## src/rtl/multi_cycle_cu_pkg.sv

```systemverilog
// Shared encodings for the multi-cycle control unit: opcodes, funcs, FSM states,
// mux selects and the instruction classes produced by cu_decode.
package multi_cycle_cu_pkg;

   localparam logic [5:0] OP_RTYPE = 6'b000000;
   localparam logic [5:0] OP_ADDI  = 6'b001000;
   localparam logic [5:0] OP_ORI   = 6'b001101;
   localparam logic [5:0] OP_LW    = 6'b100011;
   localparam logic [5:0] OP_SW    = 6'b101011;
   localparam logic [5:0] OP_BEQ   = 6'b000100;
   localparam logic [5:0] OP_BNE   = 6'b000101;
   localparam logic [5:0] OP_BGTZ  = 6'b000111;
   localparam logic [5:0] OP_J     = 6'b000010;
   localparam logic [5:0] OP_JAL   = 6'b000011;
   localparam logic [5:0] OP_HALT  = 6'b111111;

   localparam logic [5:0] FN_ADD = 6'b100000;
   localparam logic [5:0] FN_SUB = 6'b100010;
   localparam logic [5:0] FN_AND = 6'b100100;
   localparam logic [5:0] FN_OR  = 6'b100101;
   localparam logic [5:0] FN_SLL = 6'b000000;
   localparam logic [5:0] FN_SLT = 6'b101010;
   localparam logic [5:0] FN_JR  = 6'b001000;

   localparam logic [2:0] S_IF   = 3'b000;
   localparam logic [2:0] S_ID   = 3'b001;
   localparam logic [2:0] S_EXE  = 3'b010;
   localparam logic [2:0] S_MEM  = 3'b011;
   localparam logic [2:0] S_WB   = 3'b100;
   localparam logic [2:0] S_HALT = 3'b101;

   localparam logic [1:0] PC_NEXT = 2'b00;
   localparam logic [1:0] PC_REL  = 2'b01;
   localparam logic [1:0] PC_ABS  = 2'b10;
   localparam logic [1:0] PC_REG  = 2'b11;

   localparam logic [2:0] ALU_ADD  = 3'b000;
   localparam logic [2:0] ALU_SUB  = 3'b001;
   localparam logic [2:0] ALU_AND  = 3'b010;
   localparam logic [2:0] ALU_OR   = 3'b011;
   localparam logic [2:0] ALU_SLL  = 3'b100;
   localparam logic [2:0] ALU_CMPS = 3'b101;

   localparam logic [1:0] DST_R31 = 2'b00;
   localparam logic [1:0] DST_RT  = 2'b01;
   localparam logic [1:0] DST_RD  = 2'b10;

   localparam logic [1:0] WD_ALU = 2'b00;
   localparam logic [1:0] WD_DM  = 2'b01;
   localparam logic [1:0] WD_PC4 = 2'b10;

   typedef enum logic [3:0] {
      CL_ALU_R,
      CL_JR,
      CL_ALU_I,
      CL_LW,
      CL_SW,
      CL_BEQ,
      CL_BNE,
      CL_BGTZ,
      CL_J,
      CL_JAL,
      CL_HALT,
      CL_ILLEGAL
   } inst_class_e;

endpackage

```

## src/rtl/multi_cycle_cu_decode.sv

```systemverilog
// Combinational classifier: Op/Func to instruction class plus the ALU-side controls
// that the FSM drives during sEXE.
module cu_decode
   import multi_cycle_cu_pkg::*;
#(
   parameter int OP_W    = 6,
   parameter int FUNC_W  = 6,
   parameter int ALUOP_W = 3
) (
   input  logic [OP_W-1:0]    op_i,
   input  logic [FUNC_W-1:0]  func_i,
   output inst_class_e        cls_o,
   output logic [ALUOP_W-1:0] alu_op_o,
   output logic               alu_src_a_o,
   output logic               alu_src_b_o,
   output logic               ext_sel_o
);

   logic [5:0] op6;
   logic [5:0] fn6;
   logic [2:0] alu;

   assign op6      = 6'(op_i);
   assign fn6      = 6'(func_i);
   assign alu_op_o = ALUOP_W'(alu);

   always_comb begin
      cls_o       = CL_ILLEGAL;
      alu         = ALU_ADD;
      alu_src_a_o = 1'b0;
      alu_src_b_o = 1'b0;
      ext_sel_o   = 1'b0;
      case (op6)
         OP_RTYPE: begin
            case (fn6)
               FN_ADD: cls_o = CL_ALU_R;
               FN_SUB: begin cls_o = CL_ALU_R; alu = ALU_SUB;  end
               FN_AND: begin cls_o = CL_ALU_R; alu = ALU_AND;  end
               FN_OR:  begin cls_o = CL_ALU_R; alu = ALU_OR;   end
               FN_SLT: begin cls_o = CL_ALU_R; alu = ALU_CMPS; end
               // Shift amount comes from the SA field, not rs
               FN_SLL: begin cls_o = CL_ALU_R; alu = ALU_SLL; alu_src_a_o = 1'b1; end
               FN_JR:  cls_o = CL_JR;
               default: cls_o = CL_ILLEGAL;
            endcase
         end
         OP_ADDI: begin cls_o = CL_ALU_I; alu_src_b_o = 1'b1; ext_sel_o = 1'b1; end
         OP_ORI:  begin cls_o = CL_ALU_I; alu = ALU_OR; alu_src_b_o = 1'b1; end
         OP_LW:   begin cls_o = CL_LW;    alu_src_b_o = 1'b1; ext_sel_o = 1'b1; end
         OP_SW:   begin cls_o = CL_SW;    alu_src_b_o = 1'b1; ext_sel_o = 1'b1; end
         OP_BEQ:  begin cls_o = CL_BEQ;   alu = ALU_SUB; ext_sel_o = 1'b1; end
         OP_BNE:  begin cls_o = CL_BNE;   alu = ALU_SUB; ext_sel_o = 1'b1; end
         OP_BGTZ: begin cls_o = CL_BGTZ;  alu = ALU_SUB; ext_sel_o = 1'b1; end
         OP_J:    cls_o = CL_J;
         OP_JAL:  cls_o = CL_JAL;
         OP_HALT: cls_o = CL_HALT;
         default: cls_o = CL_ILLEGAL;
      endcase
   end

endmodule

```

## src/rtl/multi_cycle_cu.sv

```systemverilog
// Multi-cycle control FSM (IF/ID/EXE/MEM/WB/HALT) with memory-ready stalls and a
// retired-instruction counter; all outputs are combinational from state and inputs.
module multi_cycle_cu
   import multi_cycle_cu_pkg::*;
#(
   parameter int OP_W    = 6,
   parameter int FUNC_W  = 6,
   parameter int ALUOP_W = 3,
   parameter int CNT_W   = 32
) (
   input  logic               CLK,
   input  logic               nRST,
   input  logic [OP_W-1:0]    Op,
   input  logic [FUNC_W-1:0]  Func,
   input  logic               ZERO,
   input  logic               SIGN,
   input  logic               MemReady,
   output logic               PCWre,
   output logic               IRWre,
   output logic [1:0]         PCSrc,
   output logic               ALUSrcA,
   output logic               ALUSrcB,
   output logic [ALUOP_W-1:0] ALUOp,
   output logic               ExtSel,
   output logic               RegWr,
   output logic [1:0]         RegDst,
   output logic [1:0]         WrDataSrc,
   output logic               nRD,
   output logic               nWR,
   output logic               Halted,
   output logic               IllegalOp,
   output logic [CNT_W-1:0]   InstRetired
);

   logic [2:0]         state_q, state_d, st;
   logic [CNT_W-1:0]   cnt_q, cnt_d;
   inst_class_e        cls;
   logic [ALUOP_W-1:0] dec_alu_op;
   logic               dec_src_a, dec_src_b, dec_ext;

   cu_decode #(
      .OP_W    (OP_W),
      .FUNC_W  (FUNC_W),
      .ALUOP_W (ALUOP_W)
   ) u_decode (
      .op_i        (Op),
      .func_i      (Func),
      .cls_o       (cls),
      .alu_op_o    (dec_alu_op),
      .alu_src_a_o (dec_src_a),
      .alu_src_b_o (dec_src_b),
      .ext_sel_o   (dec_ext)
   );

   always_comb begin
      // While reset is held the outputs already look like sIF, so no strobe leaks out
      st        = nRST ? state_q : S_IF;
      state_d   = S_IF;
      PCWre     = 1'b0;
      IRWre     = 1'b0;
      PCSrc     = PC_NEXT;
      ALUSrcA   = 1'b0;
      ALUSrcB   = 1'b0;
      ALUOp     = '0;
      ExtSel    = 1'b0;
      RegWr     = 1'b0;
      RegDst    = DST_R31;
      WrDataSrc = WD_ALU;
      nRD       = 1'b1;
      nWR       = 1'b1;
      Halted    = 1'b0;
      IllegalOp = 1'b0;
      case (st)
         S_IF: begin
            IRWre   = MemReady;
            state_d = MemReady ? S_ID : S_IF;
         end
         S_ID: begin
            case (cls)
               CL_J: begin
                  PCWre = 1'b1;
                  PCSrc = PC_ABS;
               end
               CL_JAL: begin
                  PCWre     = 1'b1;
                  PCSrc     = PC_ABS;
                  RegWr     = 1'b1;
                  RegDst    = DST_R31;
                  WrDataSrc = WD_PC4;
               end
               CL_JR: begin
                  PCWre = 1'b1;
                  PCSrc = PC_REG;
               end
               CL_HALT: state_d = S_HALT;
               CL_ILLEGAL: begin
                  IllegalOp = 1'b1;
                  PCWre     = 1'b1;
               end
               default: state_d = S_EXE;
            endcase
         end
         S_EXE: begin
            ALUOp   = dec_alu_op;
            ALUSrcA = dec_src_a;
            ALUSrcB = dec_src_b;
            ExtSel  = dec_ext;
            case (cls)
               CL_BEQ: begin
                  PCWre = 1'b1;
                  PCSrc = ZERO ? PC_REL : PC_NEXT;
               end
               CL_BNE: begin
                  PCWre = 1'b1;
                  PCSrc = !ZERO ? PC_REL : PC_NEXT;
               end
               CL_BGTZ: begin
                  PCWre = 1'b1;
                  PCSrc = (!SIGN && !ZERO) ? PC_REL : PC_NEXT;
               end
               CL_LW, CL_SW: state_d = S_MEM;
               default:      state_d = S_WB;
            endcase
         end
         S_MEM: begin
            if (cls == CL_LW) begin
               nRD     = 1'b0;
               state_d = MemReady ? S_WB : S_MEM;
            end else if (cls == CL_SW) begin
               nWR     = 1'b0;
               PCWre   = MemReady;
               state_d = MemReady ? S_IF : S_MEM;
            end
         end
         S_WB: begin
            RegWr = 1'b1;
            PCWre = 1'b1;
            case (cls)
               CL_LW: begin
                  RegDst    = DST_RT;
                  WrDataSrc = WD_DM;
               end
               CL_ALU_I: RegDst = DST_RT;
               default:  RegDst = DST_RD;
            endcase
         end
         S_HALT: begin
            Halted  = 1'b1;
            state_d = S_HALT;
         end
         default: state_d = S_IF;
      endcase
   end

   assign cnt_d       = PCWre ? cnt_q + CNT_W'(1) : cnt_q;
   assign InstRetired = cnt_q;

   always_ff @(posedge CLK) begin
      if (!nRST) begin
         state_q <= S_IF;
         cnt_q   <= '0;
      end else begin
         state_q <= state_d;
         cnt_q   <= cnt_d;
      end
   end

endmodule

```

## config.mk

```make
export PLATFORM = ihp-sg13g2
export DESIGN_NAME = multi_cycle_cu
export DESIGN_NICKNAME = d
export VERILOG_FILES = /design/src/rtl/multi_cycle_cu_pkg.sv /design/src/rtl/multi_cycle_cu_decode.sv /design/src/rtl/multi_cycle_cu.sv
export SDC_FILE = /design/constraint.sdc
export NUM_CORES = 1
export LEC_CHECK = 0
export BUFFER_PORTS_ARGS = -buffer_cell sg13g2_buf_4
export CORE_MARGIN = 22
export CORE_UTILIZATION = 50
export CTS_CLUSTER_DIAMETER = 200
export DETAILED_ROUTE_END_ITERATION = 7
export PLACE_DENSITY = 0.79
export SYNTH_ARGS = -nofsm -noshare
export SYNTH_HDL_FRONTEND = slang
export SYNTH_SLANG_ARGS = --single-unit
```

## constraint.sdc

```tcl
create_clock -name CLK -period 1.8 [get_ports CLK]
set_clock_uncertainty 0.15 [all_clocks]
set_input_delay 0.36 -clock CLK [delete_from_list [all_inputs] [get_ports CLK]]
set_output_delay 0.36 -clock CLK [all_outputs]
set_load 0.02 [all_outputs]
```

Yosys cells after proc, flatten, opt, wreduce, memory -nomap -nowiden
Index checks and enable logic that the tools add are counted.
{"block": "word_totals", "register_bits": 35, "in_bits": 17, "output_inout_bits": 51, "word_cells": 99}
{"block": "classes", "n_addsub": 1, "n_eq_ne": 32, "mux": 48, "reduce_logical": 16}
{"operator": "$eq A6 B6 Y1 const B", "count": 8}
{"operator": "$pmux W4 S10", "count": 1}
{"operator": "$add A32 B1 Y32 const B", "count": 1}
{"operator": "$pmux W3 S5", "count": 2}
{"operator": "$mux W1", "count": 26}
{"operator": "$eq A6 B3 Y1 const B", "count": 3}
{"operator": "$eq A6 B4 Y1 const B", "count": 3}
{"operator": "$eq A4 B3 Y1 const B", "count": 4}
{"operator": "$eq A4 B4 Y1 const B", "count": 4}
{"operator": "$eq A6 B2 Y1 const B", "count": 2}
{"operator": "$logic_not A6 Y1", "count": 2}
{"operator": "$mux W3", "count": 4}
{"operator": "$pmux W2 S2", "count": 3}
{"operator": "$pmux W3 S2", "count": 2}
{"operator": "$reduce_or A6 Y1", "count": 2}
{"operator": "$mux W2", "count": 5}
{"operator": "$pmux W3 S3", "count": 1}
{"operator": "$eq A4 B2 Y1 const B", "count": 2}
{"operator": "$pmux W4 S2", "count": 1}
{"operator": "$reduce_or A2 Y1", "count": 4}
{"operator": "$reduce_or A4 Y1", "count": 2}
{"operator": "$eq A3 B2 Y1 const B", "count": 2}
{"operator": "$eq A3 B3 Y1 const B", "count": 2}
{"operator": "$reduce_or A3 Y1", "count": 2}
{"operator": "other kinds (8)", "count": 9}

Logic depth before layout (Yosys ltp)
Gate-level depths: netlist (run 1).
{"block": "logic_depth", "word_depth": 8, "mapped_depth": 10}

Cells and area by module
Synthesis (run 1) repeated with hierarchy kept, for this count alone.
{"block": "hier_totals", "hier_cells": 389, "area_unflattened_um2": 5267.0}
{"mod": "multi_cycle_cu", "n_inst": 1, "cells_per_inst": 307, "area_each_um2": 4468.8, "seq_area_each_um2": 1714.6}
{"mod": "cu_decode", "n_inst": 1, "cells_per_inst": 82, "area_each_um2": 798.3, "seq_area_each_um2": 0.0}

Worst setup path after synthesis (run 1)
OpenSTA, ideal clock, no wires.
{"block": "synth_timing", "kind": "input-to-output", "start": "input port Op[2]", "end": "output port PCWre", "arrival_time_ns": 1.387, "required_ns": 1.290, "slack_ns": -0.097, "stages": 9, "cell_sequence": "buf_2 -> nor2_1 -> a221oi_1 -> nor2_1 -> o21ai_1 -> a221oi_1 -> buf_1 -> buf_1 -> inv_1"}
{"block": "synth_between", "elab_chain_cells": 7}
{"element": "start, declared", "line": "multi_cycle_cu.sv:13", "text": "input logic [OP_W-1:0] Op,"}
{"element": "$eq A6 B4 Y1", "line": "multi_cycle_cu_decode.sv:33", "text": "case (op6)"}
{"element": "$reduce_or A2 Y1 (no line)"}
{"element": "$pmux W4 S10 *", "line": "multi_cycle_cu_decode.sv:33"}
{"element": "$eq A4 B4 Y1 (tied with other cells)", "line": "multi_cycle_cu.sv:79", "text": "case (cls)"}
{"element": "$reduce_or A4 Y1 (no line) (tied with other cells)"}
{"element": "$mux W1, on equally long branches", "line": "multi_cycle_cu.sv:79, multi_cycle_cu.sv:108, multi_cycle_cu.sv:126"}
{"element": "$pmux W1 S4 *", "line": "multi_cycle_cu.sv:73", "text": "case (st)"}
{"element": "end, declared", "line": "multi_cycle_cu.sv:18", "text": "output logic PCWre,"}
Every way passes the cells marked *; elsewhere a longest branch is shown, timed or not.

Worst setup path in the final report (run 1)
{"block": "layout_timing", "start": "input port Op[5]", "end": "output port PCWre"}
The elaborated chain is that of the path after synthesis.

==> results.yml, run 1 <==
min_path:
  hold_start: "InstRetired[31]"
  hp-class: "flip-flop to flip-flop"
worst_setup_path:
  worst_path_max_delay_cell: "a221oi_1"
  cp-end-kind: "primary output"
  startpoint: "Op[5]"
  crit-reg2reg-launch: "state_q[2]"
  cp_num_buf_inv: 5
  cp_slowest_stage_delay_ns: 0.20
  startpoint_type: "input pin"
  crit_family: "buffers and inverters"
  worstPathArrival_ns: 1.36
  cp.required_ns: 1.29
  critical_path_class: "input pin to primary output"
  critPathMaxFanout: 6
  crit_top_cell: "buf_8"
  cp_cell_sequence: "buf_8 -> or2_1 -> buf_1 -> nor2_2 -> o21ai_1 -> nor2b_2 -> a221oi_1 -> buf_4 -> inv_4 -> buf_8"
power:
  pwr-share-seq: 0.654
  p_leak_nw: 166
  pwr-share-clk: 0.237
  pwr-share-comb: 0.109
  p_sw_w: 0.000288
  netSwitchingFraction: 0.178
  p_int_w: 0.00133
  p_per_area_mw_per_mm2: 243
  irDropWorstVdd_mv: 2.55
floorplan:
  core_region_area_sq_mm: 0.00853
  num_tap_cells: 0
  rows: 24
  initial_utilization: 0.521
  die_y_um: 138
  die_width_um: 138
  dieArea_sq_mm: 0.0191
  num_io_pins: 68
cts:
  clk_pin_slew_ns: 0.04
  cts_tree: "done"
  cts.sinks: 35
  clk_path_buf_depth: 2
  clk_latency_ns: 0.23
  cts_hold_buf: 0
  cts_root_buf: "buf_4"
  htreeDepth: 3
  cts_buffers: 9
global_route:
  grt_max_degree: 9
  grtUsagemetal3: 0.119
  grtUsageTotal: 0.0780
  grt.busiest_layer: "Metal2"
  metal2_usage: 0.204
  grt_antenna_before_repair: 0
  grt_use_metal4: 0
  grt_pass1_wl_um: 17300
  gr-total-overflow: 0
  grt_pass1_vias: 2805
route:
  wl_um: 11200
  wl_metal2_um: 6100
  vias: 2916
  viasPerCell: 5.72
  dr_wl_metal3_um: 4540
  wire_per_inst_um: 22.0
  drc: 0
  first_iter_violations: 215
  wl_metal4_um: 581
  ant_nets: 0
  drtPass1Iterations: 4
logic_synthesis:
  synthCells: 324
  ys_ff_latch: 35
  yosysTopAreaCell: "dfrbpq_1"
  synth_top_area_frac: 0.385
  synthTopCellsByArea: "dfrbpq_1 39%, o21ai_1 9.0%, a21oi_1 6.9%, or3_1 6.6%, nand2_1 4.2%"
  yosys_warnings: 1
  syn_area_per_cell_sq_um: 13.7
  synth.distinct_cells: 30
  synth_seq_area_share: 0.385
  netlist_area_sq_mm: 0.00445
timing:
  rsz0062_at_grt: "true"
  hold_viol: 0
  min_period_ns: 1.87
  fin_hold_ws_ns: 0.178
  fin_crit_sh: 1.04
  fin_ws_ns: -0.0657
  setup_tns_ns: -0.0758
  finalSetupViolCount: 2
  fmax_mhz: 536
  maxSlewViolCount: 0
  drv_fanout: 0
  relSlewSlack: 0.905
  max_slew.worst_pin.slew_ns: 0.238
final_layout:
  syn_to_final_growth_pct: 49.7
  antenna_cells: 0
  final_common_cell: "buf_4"
  finalInstanceArea_sq_mm: 0.00666
  nets: 524
  layout_common_cells: "76 x buf_4, 62 x buf_1, 44 x o21ai_1"
  drive_above_1_share: 0.251
placed_design:
  hpwl_um: 8590
  port_buffers: 67
  gp_routability_congestion: 0.539
  placed_area_sq_mm: 0.00609
job:
  drv_cap: 0
outcome:
  outcome: "finished, violations left"
  violations: "negative setup slack"
## cells in the mapped netlist
master and number:
nand4_1 13, nor4_2 2, nand2b_1 5, nor3_2 1
or4_1 5, nand2_1 26, a21o_1 2, and4_1 5
tiehi 1, buf_8 1, nor3_1 8, buf_1 14
dfrbpq_1 35, mux2_1 2, or3_1 23, buf_2 3
nor4_1 4, or2_1 9, nand3_1 15, o21ai_1 44
a22oi_1 2, a21oi_1 34, xnor2_1 1, and3_1 1
inv_1 16, a221oi_1 4, and2_1 13, nor2_1 25
nor2b_1 6, nand3b_1 4
## area by class of cell
type / instances / area (sq um)
clock buffers: 9 / 131
clock inverters: 5 / 27.2
fillers: 381 / 1870
inverters: 16 / 92.5
multi-input cells: 254 / 2590
flip-flops and latches: 35 / 1720
tie cells: 35 / 254
repair buffers: 156 / 1850
## registers in the layout (all words and copies together) (netlist names)
signal / cells
InstRetired: 32
state_q: 3
## routing by layer
layer / vias up / part of all wire
Metal5: - / 0
Metal4: 0 / 0.052
Metal3: 108 / 0.40
Metal2: 1285 / 0.54
Metal1: 1523 / -
## final timing paths
path | end | slack (ns) | cells past startpoint
max | PCWre | -0.07 | 10
min | InstRetired[31] | 0.18 | 2
max reg2reg | InstRetired[27] | 0.07 | 12
min reg2reg | InstRetired[31] | 0.18 | 2
## power groups by stage
stage / logic [W] / clock network, W / registers (W)
after floorplan: 0.0000705 / 0 / 0.00107
after detailed placement: 0.000146 / 0 / 0.00107
final: 0.000176 / 0.000384 / 0.00106
after global placement: 0.000142 / 0 / 0.00107
after CTS: 0.000148 / 0.000389 / 0.00106
after global routing: 0.000192 / 0.000427 / 0.00106
## worst register-to-register path, delay by kind of cell, from the launching register on
family,cells,stage delay [ns]
compound gates,2,0.16
buf+inv,5,0.48
simple gates,5,0.63
flops,1,0.19
## per-stage QoR
stage | utilization | setup WS, ns | power [W] | instances
after detailed placement | 0.714 | -0.0798 | 0.00121 | 479
after floorplan | - | 0.0229 | 0.00114 | 358
after CTS | 0.737 | -0.0130 | 0.00159 | 496
after global placement | 0.714 | -0.0462 | 0.00121 | 479
final | 0.780 | -0.0657 | 0.00162 | 510
after global routing | 0.780 | -0.116 | 0.00167 | 510
## what timing repair did
item / in CTS / in global routing
endpoints found under the setup margin: 6 / 40
setup buffers: 3 / 14
gates resized for setup: 5 / 48
pin swaps: 3 / 23
## cells by family after synthesis
family	Yosys count	share of synthesized area
XOR/XNOR	1	0.00326
AND/OR/NAND/NOR	165	0.365
AO/OA/AOI/OAI	86	0.183
other	1	0.00163
flip-flops	35	0.385
buffers and inverters	34	0.0538
multiplexers	2	0.00816
No activity file was read; power rests on OpenSTA's default activity.
==> inputs of run 2 (changes only) <==
--- a/config.mk
+++ b/config.mk
@@ -11,6 +11,7 @@
 export CTS_CLUSTER_DIAMETER = 200
 export DETAILED_ROUTE_END_ITERATION = 7
 export PLACE_DENSITY = 0.79
+export RECOVER_POWER = 50
 export SYNTH_ARGS = -nofsm -noshare
 export SYNTH_HDL_FRONTEND = slang
 export SYNTH_SLANG_ARGS = --single-unit
==> run 2 against run 1 <==
Effect of this change: the flow still finishes with violations (negative setup slack); clock power about the same; via count rose by 0.99%; count of clock-buffer cells in the layout unchanged; worst setup slack lost 0.0023 ns; die area did not move; worst hold slack got worse by 0.0074 ns; sequential power barely moved; combinational power barely moved; flip-flop and latch count stayed put; core utilization down 2.8 points; fmax shrank 0.13%; non-clock buffer count is the same.
==> results.yml, run 2 (synthesis gave the netlist of run 1 again) <==
worst_setup_path:
  cp-end-kind: "primary output"
  critPathMaxFanout: 6
  worstPathArrival_ns: 1.36
  startpoint: "Op[5]"
  critical_path_class: "input pin to primary output"
  crit_end: "PCWre"
  rr_endpoint: "InstRetired[27]"
  rr_worst_depth: 12
  crit-reg2reg-launch: "state_q[2]"
  cp.required_ns: 1.29
  startpoint_type: "input pin"
  r2r_setup_slack_ns: 0.07
floorplan:
  die_width_um: 138
  rows: 24
  num_tap_cells: 0
  num_io_pins: 68
  die_y_um: 138
  initial_utilization: 0.521
  core_region_area_sq_mm: 0.00853
  dieArea_sq_mm: 0.0191
power:
  p_per_area_mw_per_mm2: 252
  irDropWorstVdd_mv: 3.18
  p_leak_nw: 171
  finalPower_w: 0.00162
route:
  wl_um: 11200
  drc: 0
  viasPerCell: 5.77
  drtPass1Iterations: 5
  wl_metal4_um: 674
  first_iter_violations: 193
  vias: 2945
  dr_wl_metal3_um: 4580
  ant_nets: 0
  highest_layer: "Metal4"
  wire_per_inst_um: 21.9
  wl_metal2_um: 5930
global_route:
  grt_pass1_wl_um: 17300
  grt_antenna_before_repair: 0
  grt_pass1_vias: 2805
  gr-total-overflow: 0
  grtUsageTotal: 0.0780
  grt_max_degree: 9
final_layout:
  syn_to_final_growth_pct: 44.3
  largest_reg_flops: 32
  final_common_cell: "buf_1"
  post-route-util: 0.752
  drive_above_1_share: 0.186
  multi_input_area_sq_mm: 0.00259
  nets: 524
  nFillCells: 398
  antenna_cells: 0
  seq_area_sq_mm: 0.00172
  layout_common_cells: "95 x buf_1, 44 x o21ai_1, 43 x buf_4"
cts:
  htreeDepth: 3
  clk_latency_ns: 0.23
  clk_pin_slew_ns: 0.04
  cts.sinks: 35
  cts_tree: "done"
  cts_hold_buf: 0
  cts_root_buf: "buf_4"
  cts_buffers: 9
  clk_path_buf_depth: 2
min_path:
  hp-class: "flip-flop to flip-flop"
  hold_start: "InstRetired[31]"
timing:
  rsz0062_at_grt: "true"
  max_slew.worst_pin.slew_ns: 0.238
  min_period_ns: 1.87
  maxSlewViolCount: 0
  relSlewSlack: 0.905
  drv_fanout: 0
  fin_crit_sh: 1.04
  fmax_mhz: 535
  fin_ws_ns: -0.0680
  finalSetupViolCount: 2
  hold_viol: 0
outcome:
  outcome: "finished, violations left"
  violations: "negative setup slack"
placed_design:
  port_buffers: 67
  place_ws_ns: -0.0798
  gp_routability_congestion: 0.539
  hpwl_um: 8590
job:
  drv_cap: 0
-- run 2: worst min path at each step --
stage / end / cells past startpoint / slack (ns)
after floorplan: InstRetired[31] / 2 / 0.20
after global placement: InstRetired[31] / 2 / 0.15
after detailed placement: InstRetired[31] / 2 / 0.17
after CTS: InstRetired[31] / 2 / 0.18
after global routing: state_q[2] / 3 / 0.17
final: InstRetired[31] / 2 / 0.17
-- run 2: area by class of cell --
type,count,share of cell area
clock buffers,9,0.0203
flip-flops and latches,35,0.268
tie cells,35,0.0396
multi-input cells,254,0.403
inverters,16,0.0144
repair buffers,156,0.251
clock inverters,5,0.00424
-- run 2: worst max-delay path, stage by stage --
cell and delay, ns:
buf_8 0.07, or2_1 0.12, buf_1 0.09, nor2_2 0.05, o21ai_1 0.09, nor2b_2 0.12
a221oi_1 0.20, buf_4 0.17, inv_4 0.03, buf_8 0.07
-- run 2: where the power goes --
| group | internal [W] | switching, W | total (W) |
|---|---|---|---|
| registers | 0.00105 | 0.00000125 | 0.00106 |
| clock network | 0.000191 | 0.000193 | 0.000384 |
| logic | 0.0000810 | 0.0000940 | 0.000175 |
-- run 2: routing by layer --
| layer | vias to the layer above | GRT usage |
|---|---|---|
| Metal1 | 1525 | - |
| Metal2 | 1298 | 0.204 |
| Metal3 | 122 | 0.119 |
| Metal4 | 0 | 0 |
| Metal5 | - | 0 |
-- run 2: metrics by stage --
step,area (sq um),TNS (ns),std cells,hold WS (ns)
global placement,6090,-0.359,479,0.153
finish,6420,-0.0781,510,0.171
detailed placement,6090,-1.24,479,0.167
global route,6420,-0.777,510,0.171
floorplan,4700,0,358,0.201
CTS,6290,-0.0130,496,0.178
-- run 2: what timing repair did --
action | 4_1_cts | 5_1_grt
pin swaps | 3 | 23
setup endpoints to repair | 6 | 40
gates resized for setup | 5 | 48
setup buffers | 3 | 14
